===== config.mk =====
export PLATFORM = ihp-sg13g2
export DESIGN_NAME = dcache_line_adapter
export DESIGN_NICKNAME = d
export VERILOG_FILES = /design/src/rtl/dcache_line_adapter.sv
export SDC_FILE = /design/constraint.sdc
export NUM_CORES = 1
export LEC_CHECK = 0
export BUFFER_PORTS_ARGS = -buffer_cell sg13g2_buf_4
export CAP_MARGIN = 5
export CORE_ASPECT_RATIO = 0.8
export CORE_MARGIN = 30
export CORE_UTILIZATION = 50
export CTS_BUF_LIST = sg13g2_buf_4 sg13g2_buf_8 sg13g2_buf_16
export DETAILED_ROUTE_END_ITERATION = 10
export GPL_TIMING_DRIVEN = 0
export HOLD_SLACK_MARGIN = 0.12
export PLACE_DENSITY_LB_ADDON = 0.12
export RECOVER_POWER = 100
export SLEW_MARGIN = 20
export SYNTH_ARGS = -nofsm -noshare
export SYNTH_HDL_FRONTEND = slang
export SYNTH_SLANG_ARGS = --single-unit
export TNS_END_PERCENT = 1

===== constraint.sdc =====
create_clock -name clk -period 1.3 [get_ports clk]
set_input_delay 0.13 -clock clk [delete_from_list [all_inputs] [get_ports clk]]
set_output_delay 0.13 -clock clk [all_outputs]
set_load 0.02 [all_outputs]

===== src/rtl/dcache_line_adapter.sv =====
// Whole-line dcache DFP requests turned into 4-beat bursts on the banked memory port.
// Optional read-return address checking: define DCACHE_ADAPTER_ADDR_CHECK_EN.
module dcache_line_adapter #(
   parameter int unsigned ADDR_BITS = 32,
   parameter int unsigned LINE_BITS = 256,
   parameter int unsigned BEAT_BITS = 64
) (
   input  logic                 clk,
   input  logic                 rst,
   input  logic [ADDR_BITS-1:0] dfp_addr,
   input  logic                 dfp_read,
   input  logic                 dfp_write,
   input  logic [LINE_BITS-1:0] dfp_wdata,
   output logic [LINE_BITS-1:0] dfp_rdata,
   output logic                 dfp_resp,
   output logic [ADDR_BITS-1:0] bmem_addr,
   output logic                 bmem_read,
   output logic                 bmem_write,
   output logic [BEAT_BITS-1:0] bmem_wdata,
   input  logic                 bmem_ready,
   input  logic [ADDR_BITS-1:0] bmem_raddr,
   input  logic [BEAT_BITS-1:0] bmem_rdata,
   input  logic                 bmem_rvalid,
   output logic                 addr_err
);

   localparam int unsigned BEATS    = LINE_BITS / BEAT_BITS;
   localparam int unsigned OFFSET   = $clog2(LINE_BITS / 8);
   localparam int unsigned CNT_BITS = $clog2(BEATS);
   localparam logic [CNT_BITS-1:0]  LAST_BEAT = CNT_BITS'(BEATS - 1);
   localparam logic [ADDR_BITS-1:0] LINE_MASK = ~ADDR_BITS'((64'd1 << OFFSET) - 64'd1);

   typedef enum logic [2:0] {
      S_IDLE,
      S_RD_REQ,
      S_RD_BEAT,
      S_WR_BEAT,
      S_RESP
   } state_t;

   state_t                r_state;
   state_t                w_next;
   logic [CNT_BITS-1:0]   r_cnt;
   logic [ADDR_BITS-1:0]  r_line_addr;
   logic [LINE_BITS-1:0]  r_wline;
   logic [LINE_BITS-1:0]  r_rdata;
   logic [BEAT_BITS-1:0]  w_wbeat;
   logic                  w_rd_beat;
   logic                  w_wr_beat;

   always_ff @(posedge clk) begin
      if (rst) r_state <= S_IDLE;
      else     r_state <= w_next;
   end

   // Outgoing write beat selected by the beat counter
   always_comb begin
      w_wbeat = '0;
      for (int unsigned b = 0; b < BEATS; b++) begin
         if (r_cnt == CNT_BITS'(b)) w_wbeat = r_wline[b*BEAT_BITS +: BEAT_BITS];
      end
   end

   always_comb begin
      w_next     = r_state;
      dfp_resp   = 1'b0;
      bmem_read  = 1'b0;
      bmem_write = 1'b0;
      bmem_wdata = '0;
      w_rd_beat  = 1'b0;
      w_wr_beat  = 1'b0;
      case (r_state)
         S_IDLE: begin
            // Write wins so a dirty victim lands before the refill fetch
            if (dfp_write)     w_next = S_WR_BEAT;
            else if (dfp_read) w_next = S_RD_REQ;
         end
         S_RD_REQ: begin
            bmem_read = 1'b1;
            if (bmem_ready) w_next = S_RD_BEAT;
         end
         S_RD_BEAT: begin
            w_rd_beat = bmem_rvalid;
            if (bmem_rvalid && (r_cnt == LAST_BEAT)) w_next = S_RESP;
         end
         S_WR_BEAT: begin
            bmem_write = 1'b1;
            bmem_wdata = w_wbeat;
            w_wr_beat  = bmem_ready;
            if (bmem_ready && (r_cnt == LAST_BEAT)) w_next = S_RESP;
         end
         S_RESP: begin
            dfp_resp = 1'b1;
            w_next   = S_IDLE;
         end
         default: w_next = S_IDLE;
      endcase
   end

   always_ff @(posedge clk) begin
      if (rst) begin
         r_cnt       <= '0;
         r_line_addr <= '0;
         r_wline     <= '0;
         r_rdata     <= '0;
      end else begin
         if (r_state == S_IDLE) begin
            r_cnt <= '0;
            if (dfp_write) begin
               r_line_addr <= dfp_addr & LINE_MASK;
               r_wline     <= dfp_wdata;
            end else if (dfp_read) begin
               r_line_addr <= dfp_addr & LINE_MASK;
            end
         end
         if (w_rd_beat || w_wr_beat) r_cnt <= r_cnt + CNT_BITS'(1);
         // Returned beat lands in the slice named by the counter
         if (w_rd_beat) begin
            for (int unsigned b = 0; b < BEATS; b++) begin
               if (r_cnt == CNT_BITS'(b)) r_rdata[b*BEAT_BITS +: BEAT_BITS] <= bmem_rdata;
            end
         end
      end
   end

   assign bmem_addr = r_line_addr;
   assign dfp_rdata = r_rdata;

`ifdef DCACHE_ADAPTER_ADDR_CHECK_EN
   logic r_addr_err;

   // Sticky until reset; the mismatching beat is still stored
   always_ff @(posedge clk) begin
      if (rst)                                         r_addr_err <= 1'b0;
      else if (w_rd_beat && (bmem_raddr != r_line_addr)) r_addr_err <= 1'b1;
   end

   assign addr_err = r_addr_err;
`else
   logic w_unused_raddr;

   assign w_unused_raddr = ^bmem_raddr;
   assign addr_err       = 1'b0;
`endif

endmodule


# Word-level counts from Yosys, hierarchy flattened
# Cells that the tools add are included.
# Widths: inputs -> output; s select.
[word_totals]
word_cells = 54
reg_bits = 549
[classes]
muxes = 20
n_eq_ne = 11
reduce_logical = 14
add_sub_neg = 1
[ops]
columns = ["cell", "n"]
rows = [
  ["$mux 64", 5],
  ["$mux 32", 2],
  ["$mux 3", 5],
  ["$pmux 3 s4", 1],
  ["$reduce_and 2->1", 6],
  ["$eq 3x2->1 const B", 2],
  ["$ne 2x2->1 const B", 3],
  ["$mux 1", 5],
  ["$eq 2x2->1 const B", 2],
  ["$mux 2", 2],
  ["$reduce_and 4->1", 1],
  ["$reduce_bool 2->1", 2],
  ["$eq 3x1->1 const B", 1],
  ["$eq 3x3->1 const B", 1],
  ["$logic_not 3->1", 1],
  ["$ne 3x3->1 const B", 1],
  ["$add 2x1->2 const B", 1],
  ["$eq 2x1->1 const B", 1],
  ["$logic_and 1x1->1", 2],
  ["$logic_not 2->1", 1],
  ["$logic_or 1x1->1", 1],
]

# Depth between registers and ports, before layout
# Gate-level depths: netlist (run 1).
[logic_depth]
depth_word = 6
mapped_depth = 8
mapped_depth_nobuf = 4

# Worst setup path after synthesis (run 1)
# OpenSTA, ideal clock, no wires.
[synth_timing]
kind = "flip-flop to output port"
startpoint = "reg r_cnt[0]"
endpoint = "out bmem_wdata[18]"
setup_slack_ns = 0.244
arrival_time_ns = 0.926
required_time_ns = 1.170
path_stages_with_launch = 6
n_path_buf = 3
cell_sequence = "dfrbpq_1 > buf_8 > buf_4 > buf_4 > mux4_1 > nor2b_1"
[synth_via]
elab_chain_len = 6
elab_cells_between_ends = 9
cone_classes = "eq/ne (3); mux (5); reduce/logical (1)"
[synth_lines]
columns = ["item", "line_no", "rtl"]
rows = [
  ["start, declared", "43", "logic [CNT_BITS-1:0] r_cnt;"],
  ["start signal, assigned", "116", "if (w_rd_beat || w_wr_beat) r_cnt <= r_cnt + CNT_BITS'(1);"],
  ["$logic_not 2->1", "60", "if (r_cnt == CNT_BITS'(b)) w_wbeat = r_wline[b*BEAT_BITS +: BEAT_BITS];"],
  ["$mux 64 (3 in series)", "60", ""],
  ["$mux 64 (*)", "60", ""],
  ["$mux 64 (*)", "72", "case (r_state)"],
  ["end, declared", "19", "output logic [BEAT_BITS-1:0] bmem_wdata,"],
]
# Mark *: on every way between the ends. The rest lies on a longest branch, timed or not.

# Worst setup path in the final report (run 1)
[layout_timing]
startpoint = "reg r_cnt[0]"
endpoint = "out bmem_wdata[19]"
# Same word-level chain as after synthesis.

==> reports/qor.csv, run 1 <==
stage,metric,value,unit
floorplan,die_x,411,um
flow_run,maxCapViolCount,0,
synth,synthCells,2554,
sta,finalCriticalPeriod,1.53,ns
global_routing,grtUsageTotal,15.3,%
power,peakVddDrop,23.9,mV
synth,synth_top_area_share,54.0,%
worst_setup_path,rr_worst_depth,11,
route,first_pass_iters,5,
floorplan,tap_cells,0,
route,drtAntennaViolNets,0,
power,power.density,600,mW/mm^2
final_layout,antenna_cells,0,
sta,setup_violations,244,
worst_setup_path,cp-end-kind,output port,
final_layout,fillers,3712,
synth,synthTopCellsByArea,"dfrbpq_1, nand2_1, a21oi_2, a21oi_1, mux4_1",
clock_tree,clockBufferDepth,3,
route,vias_per_cell,5.90,
placed_design,io_buffers,701,
sta,fmax,654,MHz
final_layout,layout-drive-gt1-share,30.8,%
global_routing,grt_pass1_wl,238000,um
worst_setup_path,crit_arrival,1.40,ns
worst_setup_path,r2r_setup_slack,-0.12,ns
clock_tree,clock-sinks,544,
synth,yosysSeqAreaShare,54.0,%
global_routing,antenna_found_initial,0,
worst_setup_path,worstPathRequired,1.17,ns
route,wire_per_inst,38.8,um
sta,hold_violations,0,
final_layout,final_cell_mix,"nand2_1, tiehi, dfrbpq_1, buf_4, buf_1",
final_layout,finalNetCount,4847,
global_routing,grt_pass1_vias,26400,
worst_setup_path,worstPathMaxFanout,8,
worst_setup_path,r2r-end,r_wline[133],
floorplan,die_h,341,um
sta,maxSlewHeadroom,84.0,%
placed_design,place_ws,-1.23,ns
sta,rsz0062_at_grt,yes,
clock_tree,cts_tree,built,
synth,ys_types,30,
synth,syn_avg_cell_area,19.3,um^2
worst_setup_path,critPathLaunchType,flop,
synth,ys_ff_latch,544,
power,p_leak,2170,nW
floorplan,io_pins,746,
final_layout,mostFrequentLayoutCell,nand2_1,
clock_tree,numCtsBuffers,85,
synth,yosysWarnings,1,
clock_tree,cts.clk_slew.worst_paths,0.03,ns
status,status,"finished, violations left",
clock_tree,cts.htree.levels,4,
sta,finalSetupTns,-23.52,ns
sta,drv_fanout,1,
min_path,hold_path.class,in -> reg,
clock_tree,cts_root_buf,buf_16,
synth,synth_top_area_cell,dfrbpq_1,
global_routing,gr-total-overflow,0,
route,via_count,26400,
placed_design,gp_congestion,0.568,
sta,slew_viol_final,0,
route,wl,173000,um
floorplan,start_util,50.3,%
synth,syn_area,0.0493,mm^2
placed_design,place_area,0.0650,mm^2
sta,clock_skew,0.0109,ns
final_layout,final_util,77.9,%
worst_setup_path,critPathLaunch,r_cnt[0],
global_routing,grt_max_degree,17,
floorplan,dieArea,0.140,mm^2
status,violations,"max-fanout violations, negative setup slack",
route,first_iter_violations,2204,
route,drc,0,
floorplan,core_area,0.0981,mm^2
worst_setup_path,crit_type,reg -> out,
floorplan,fp-row-count,74,
worst_setup_path,endpoint,bmem_wdata[19],
final_layout,fin_area,0.0765,mm^2
clock_tree,clk_latency,0.33,ns
sta,fin_crit_sh,118,%
placed_design,hpwl,131000,um
sta,worst_pin_slew,0.402,ns
power,total_power,0.0459,W
worst_setup_path,r2r-start,r_state[2],
sta,worst_slack,-0.229,ns
final_layout,area_growth,55.0,%
## logic make-up after synthesis
logic type,share of synthesized area (%)
buffers and inverters,8.81
muxes,5.05
DFF,54.0
and+or+nand+nor,19.3
AOI/OAI and AO/OA,12.8
other,0.0294
## per-layer routing
layer / up-vias / wire length (um) / part of all wire (%) / GRT usage (%)
Metal5: - / 192 / 0.11 / 0
Metal4: 31 / 15700 / 9.0 / 2.28
Metal3: 1358 / 66100 / 38 / 21.4
Metal2: 12800 / 91400 / 53 / 39.5
Metal1: 12200 / - / - / -
## worst max-delay path, stage by stage, from the launching register on
cell and delay (ns):
dfrbpq_2 0.19, buf_8 0.08, buf_16 0.08, buf_16 0.07, buf_16 0.07, buf_16 0.07
buf_16 0.08, mux4_1 0.20, nor2b_2 0.13, buf_8 0.09
## synth_stat cells, drive strengths merged
| master | count |
|---|---|
| nand2 | 1082 |
| dfrbpq | 544 |
| a21oi | 541 |
| buf | 214 |
| nor2b | 68 |
| mux4 | 64 |
| nand2b | 6 |
| nor2 | 6 |
| and2 | 4 |
| inv | 4 |
| nand4 | 4 |
| nor3 | 4 |
| mux2 | 3 |
| nor4 | 2 |
| o21ai | 2 |
| a21o | 1 |
| and4 | 1 |
| nand3 | 1 |
| nand3b | 1 |
| tiehi | 1 |
| tielo | 1 |
## cell type report
cell class	instances	area (um^2)	area share [%]
clock buffers	97	4400	5.75
inverters	4	21.8	0.0285
multi-input cells	1790	18700	24.5
flip-flops and latches	544	26700	34.9
repair buffers	1269	17900	23.4
tie cells	550	3990	5.22
plain buffers	213	4750	6.21
## timing repair
item,CTS,global route
resized for setup,400,145
setup buffers,13,3
pin swaps,6,14
hold buffers,349,0
setup endpoints to repair,597,518
hold endpoints to repair,541,0
## where the power goes
group / total (W) / internal (W) / switching, W
clock: 0.0163 / 0.0108 / 0.00546
sequential: 0.0238 / 0.0235 / 0.000256
combinational: 0.00583 / 0.00318 / 0.00265
total: 0.0459 / 0.0375 / 0.00837
## state kept, by name, indices dropped and copies added (netlist names)
name	flops
r_cnt	2
r_wline	256
bmem_addr	27
r_state	3
dfp_rdata	256
## worst min-delay path by stage
stage	start	slack, ns	to	depth (start not counted)
2_1_floorplan	dfp_wdata[0]	0.23	r_wline[0]	2
4_1_cts	bmem_rvalid	0.16	r_state[2]	4
3_5_place_dp	dfp_rdata[94]	0.29	dfp_rdata[94]	2
5_1_grt	bmem_rvalid	0.18	r_state[2]	4
6_report	rst	0.22	r_wline[242]	4
3_3_place_gp	r_wline[229]	0.29	r_wline[229]	2
## per-stage QoR
stage          hold slack, ns  std cells
2_1_floorplan           0.229       3102
3_5_place_dp            0.293       4005
5_1_grt                 0.180       4467
4_1_cts                 0.162       4463
3_3_place_gp            0.288       3803
6_report                0.217       4467
No activity file was read; power rests on OpenSTA's default activity.
==> run 2, diff against run 1 <==
- SETUP_SLACK_MARGIN: default -> 0.15
- SKIP_CTS_REPAIR_TIMING: default -> 1
==> run 2 against run 1 <==
Core utilization is 0.38 points higher. Design area is 0.49% higher. Flip-flop and latch count stayed put. Setup slack worse by 0.017 ns. The flow still finishes with violations (max-fanout violations, negative setup slack). Register-to-register slack better by 0.03 ns. Hold slack worse by 0.044 ns. Routed wire length is 1.1% lower. Non-clock buffer count is 2 lower. Fmax is 1.1% lower. Critical path depth is 1 lower. Cell count hardly changed. Sequential share of layout area is 0.17 points lower. Critical endpoint is now bmem_wdata[24].
==> reports/qor.csv, run 2 (synthesis gave the netlist of run 1 again) <==
stage,metric,value,unit
status,status,"finished, violations left",
status,violations,"max-fanout violations, negative setup slack",
worst_setup_path,worstPathRequired,1.17,ns
route,via_count,26300,
final_layout,mostFrequentLayoutCell,nand2_1,
global_routing,grt_pass1_wl,214000,um
route,drt-metal2-wl,92200,um
final_layout,finalNetCount,4845,
sta,hold_violations,0,
power,peakVddDrop,23.3,mV
global_routing,grt_max_degree,17,
sta,fmax,647,MHz
worst_setup_path,crit_type,reg -> out,
floorplan,dieArea,0.140,mm^2
route,first_pass_iters,5,
clock_tree,clk_latency,0.33,ns
clock_tree,clockBufferDepth,3,
worst_setup_path,cp_cell_sequence,"buf_8, buf_16, buf_16, buf_16, buf_8, mux4_1, nor2b_2, buf_8",
clock_tree,clock-sinks,544,
min_path,hold_depth,4,
sta,rsz0062_at_grt,yes,
global_routing,grt_pass1_vias,24000,
floorplan,tap_cells,0,
route,drtAntennaViolNets,0,
global_routing,antenna_found_initial,0,
placed_design,io_buffers,701,
route,wl_metal4,13000,um
power,p_leak,2160,nW
worst_setup_path,worstPathMaxFanout,8,
route,wl_metal3,66200,um
worst_setup_path,crit_arrival,1.42,ns
floorplan,die_h,341,um
global_routing,grt_use_metal4,1.33,%
placed_design,hpwl,131000,um
worst_setup_path,cp-end-kind,output port,
global_routing,gr-total-overflow,0,
final_layout,layout-drive-gt1-share,30.9,%
sta,drv_fanout,1,
sta,worst_slack,-0.246,ns
route,first_iter_violations,2071,
global_routing,use_metal3,20.7,%
final_layout,area_growth,55.8,%
final_layout,final_cell_mix,"nand2_1, tiehi, dfrbpq_1, buf_4, buf_1",
power,total_power,0.0460,W
worst_setup_path,cp_top_family,buffers and inverters,
flow_run,maxCapViolCount,0,
clock_tree,cts_tree,built,
worst_setup_path,critPathLaunchType,flop,
clock_tree,numCtsBuffers,85,
final_layout,instances_no_fill,4465,
worst_setup_path,worst-path-buf-inv,6,
route,vias_per_cell,5.89,
route,wl,171000,um
sta,worst_pin_slew,0.369,ns
sta,fin_crit_sh,119,%
worst_setup_path,rr_worst_depth,11,
route,wire_per_inst,38.4,um
floorplan,start_util,50.3,%
worst_setup_path,path_depth,8,
sta,maxSlewHeadroom,85.3,%
floorplan,fp-row-count,74,
clock_tree,cts.htree.levels,4,
final_layout,antenna_cells,0,
placed_design,gp_congestion,0.568,
min_path,hold_path.class,in -> reg,
floorplan,io_pins,746,
worst_setup_path,crit_path_top_delay_cell,mux4_1,
global_routing,grt_busiest_layer,Metal2,
sta,finalCriticalPeriod,1.55,ns
sta,slew_viol_final,0,
route,drc,0,
placed_design,post-place-cells,4005,
worst_setup_path,slowest_delay,0.26,ns
floorplan,core_area,0.0981,mm^2
floorplan,die_x,411,um
clock_tree,cts.clk_slew.worst_paths,0.03,ns
sta,clock_skew,0.00965,ns
global_routing,grtUsageTotal,13.9,%
sta,finalSetupTns,-22.88,ns
placed_design,place_area,0.0650,mm^2
global_routing,gr-usage-metal2,35.1,%
final_layout,fin_area,0.0769,mm^2
sta,setup_violations,295,
clock_tree,cts_root_buf,buf_16,
power,power.density,599,mW/mm^2
-- run 2: per-layer routing --
layer | vias up | share of wire (%)
Metal5 | - | 0.045
Metal4 | 6 | 7.6
Metal3 | 1288 | 39
Metal2 | 12800 | 54
Metal1 | 12200 | -
-- run 2: worst paths after layout --
kind	slack (ns)	to	from
max	-0.25	bmem_wdata[24]	r_cnt[0]
min	0.17	r_state[1]	dfp_write
max reg2reg	-0.09	r_wline[200]	r_state[2]
min reg2reg	0.29	dfp_rdata[197]	dfp_rdata[197]
-- run 2: layout make-up --
class / count / area, um^2
Timing Repair Buffer: 1266 / 18400
Sequential cell: 544 / 26700
Tie cell: 550 / 3990
Buffer: 214 / 4700
Multi-Input combinational cell: 1790 / 18700
Clock buffer: 97 / 4400
Inverter: 4 / 21.8
Fill cell: 3665 / 21300
-- run 2: per-stage QoR --
| stage | util, % | setup WS [ns] | hold WS [ns] |
|---|---|---|---|
| after floorplan | - | 0.244 | 0.229 |
| after global placement | 64.7 | -0.122 | 0.288 |
| after detailed placement | 66.2 | -1.23 | 0.293 |
| after CTS | 70.7 | -1.39 | -0.103 |
| after global routing | 78.3 | -0.361 | 0.155 |
| final | 78.3 | -0.246 | 0.173 |
-- run 2: power breakdown --
| part | internal (W) | switching, W |
|---|---|---|
| Combinational | 0.00330 | 0.00267 |
| Sequential | 0.0235 | 0.000251 |
| Clock | 0.0108 | 0.00544 |
| Total | 0.0377 | 0.00836 |
-- run 2: worst min-delay path, cell delays in order --
cell and delay [ns]:
buf_4 0.08, mux2_1 0.12, o21ai_1 0.10, nor2_1 0.03
==> run 3, diff against run 2 <==
- CORE_UTILIZATION: 50 -> 54
==> run 3 against run 2 <==
The flow still finishes with violations (max-fanout violations, negative setup slack). First-iteration DRC count rose by 21%. Fmax shrank 2.0%. Cell count stayed put. Combinational power increased by 1%. Setup slack got worse by 0.031 ns. Sequential share of layout area about the same. Clock power hardly changed. Via count grew 5.1%. Core utilization up 6.6 points. Flip-flop and latch count stayed put. Sequential power about the same. Largest cell class unchanged.
==> reports/qor.csv, run 3 (synthesis gave the netlist of run 1 again) <==
stage,metric,value,unit
status,status,"finished, violations left",
status,violations,"max-fanout violations, negative setup slack",
final_layout,mostFrequentLayoutCell,nand2_1,
power,peakVddDrop,19.2,mV
route,vias_per_cell,6.19,
worst_setup_path,crit_arrival,1.45,ns
floorplan,io_pins,746,
route,drtAntennaViolNets,0,
floorplan,dieArea,0.131,mm^2
power,power_frac_clock,35.4,%
clock_tree,clockBufferDepth,3,
worst_setup_path,cp-end-kind,output port,
route,via_count,27600,
floorplan,die_h,330,um
route,wl,183000,um
sta,worst_pin_slew,0.390,ns
placed_design,gp_congestion,0.572,
sta,hold_violations,0,
floorplan,core_area,0.0906,mm^2
sta,slew_viol_final,0,
floorplan,start_util,54.5,%
final_layout,finalNetCount,4845,
route,wire_per_inst,40.9,um
final_layout,fillers,2774,
final_layout,multi_input_area,0.0188,mm^2
sta,fmax,634,MHz
placed_design,io_buffers,701,
clock_tree,clk_latency,0.33,ns
floorplan,tap_cells,0,
floorplan,fp-row-count,71,
clock_tree,cts.clk_slew.worst_paths,0.02,ns
global_routing,grt_max_degree,17,
global_routing,gr-total-overflow,0,
route,drc,0,
power,power.density,601,mW/mm^2
power,switching_share,18.7,%
global_routing,antenna_found_initial,0,
clock_tree,numCtsBuffers,85,
power,total_power,0.0463,W
final_layout,layout-drive-gt1-share,31.2,%
final_layout,antenna_cells,0,
clock_tree,cts_root_buf,buf_16,
worst_setup_path,worstPathMaxFanout,8,
sta,setup_violations,359,
worst_setup_path,worstPathRequired,1.17,ns
clock_tree,clock-sinks,544,
sta,drv_fanout,1,
placed_design,place_ws,-1.26,ns
power,power.internal,0.0376,W
flow_run,maxCapViolCount,0,
sta,worst_slack,-0.277,ns
clock_tree,cts.htree.levels,4,
global_routing,grt_pass1_vias,24000,
worst_setup_path,critPathLaunchType,flop,
sta,maxSlewHeadroom,84.5,%
floorplan,die_x,398,um
min_path,hold_path.class,in -> reg,
sta,fin_crit_sh,121,%
final_layout,final_cell_mix,"nand2_1, tiehi, dfrbpq_1, buf_4, buf_1",
worst_setup_path,crit_type,reg -> out,
sta,finalCriticalPeriod,1.58,ns
power,combPwrFrac,13.1,%
power,p_sw,0.00863,W
global_routing,grt_pass1_wl,213000,um
sta,rsz0062_at_grt,yes,
final_layout,area_growth,55.9,%
global_routing,grtUsageTotal,14.7,%
sta,clock_skew,0.00973,ns
placed_design,hpwl,130000,um
power,seqPwrFrac,51.5,%
clock_tree,cts_tree,built,
final_layout,seq_area,0.0267,mm^2
route,first_iter_violations,2513,
power,p_leak,1740,nW
route,first_pass_iters,5,
-- run 3: changes by cell type in the layout (fill, tap and decap cells not counted), moves of 3 or more --
cell	before	now
buf_4	469	454
a21oi_1	271	257
a21oi_2	270	284
buf_8	106	114
buf_2	39	44
nor2b_1	23	19
nor2b_2	45	49
buf_1	414	417
-- run 3: layout make-up --
type	instances	share of cell area, %
Inverter	4	0.0283
Buffer	214	6.16
Multi-Input combinational cell	1790	24.4
Timing Repair Buffer	1266	23.8
Sequential cell	544	34.6
Clock buffer	97	5.72
Tie cell	550	5.19
-- run 3: path summary, 6_finish.rpt --
path,to,cells past startpoint,startpoint,slack [ns]
worst min-delay path,r_state[1],4,dfp_write,0.16
worst max register to register,r_wline[171],11,r_state[2],-0.20
worst max-delay path,bmem_wdata[28],9,r_state[2],-0.28
worst min register to register,dfp_rdata[111],2,dfp_rdata[111],0.29
-- run 3: power by group through the flow --
stage / Sequential, W / Combinational, W / Clock (W)
final: 0.0238 / 0.00605 / 0.0164
after global routing: 0.0238 / 0.00632 / 0.0169
after CTS: 0.0238 / 0.00453 / 0.0161
after detailed placement: 0.0240 / 0.00450 / 0
after global placement: 0.0239 / 0.00412 / 0
after floorplan: 0.0240 / 0.00254 / 0
-- run 3: critical path, cell delays in order (launching register included) --
cell,delay (ns)
dfrbpq_2,0.19
buf_16,0.08
buf_16,0.07
nor2b_2,0.08
nand2_2,0.09
buf_8,0.10
buf_16,0.08
buf_1,0.13
nor2b_1,0.13
buf_4,0.15
-- run 3: routing by layer --
metal	GRT usage [%]	wire, um	up-vias	part of all wire, %
Metal1	-	-	12200	-
Metal2	38.3	94200	13400	52
Metal3	21.7	67400	1996	37
Metal4	0.828	20900	36	11
Metal5	0	268	-	0.15
-- run 3: metrics by stage --
step	instances	TNS, ns	instance area [um^2]	utilization, %	hold WS (ns)
2_1_floorplan	3102	0	53300	-	0.229
3_3_place_gp	3803	-0.410	63500	70.1	0.289
3_5_place_dp	4006	-374.39	65000	71.7	0.290
4_1_cts	4103	-398.32	69400	76.6	-0.105
5_1_grt	4465	-65.41	76900	85.0	0.121
6_report	4465	-36.13	76900	85.0	0.155
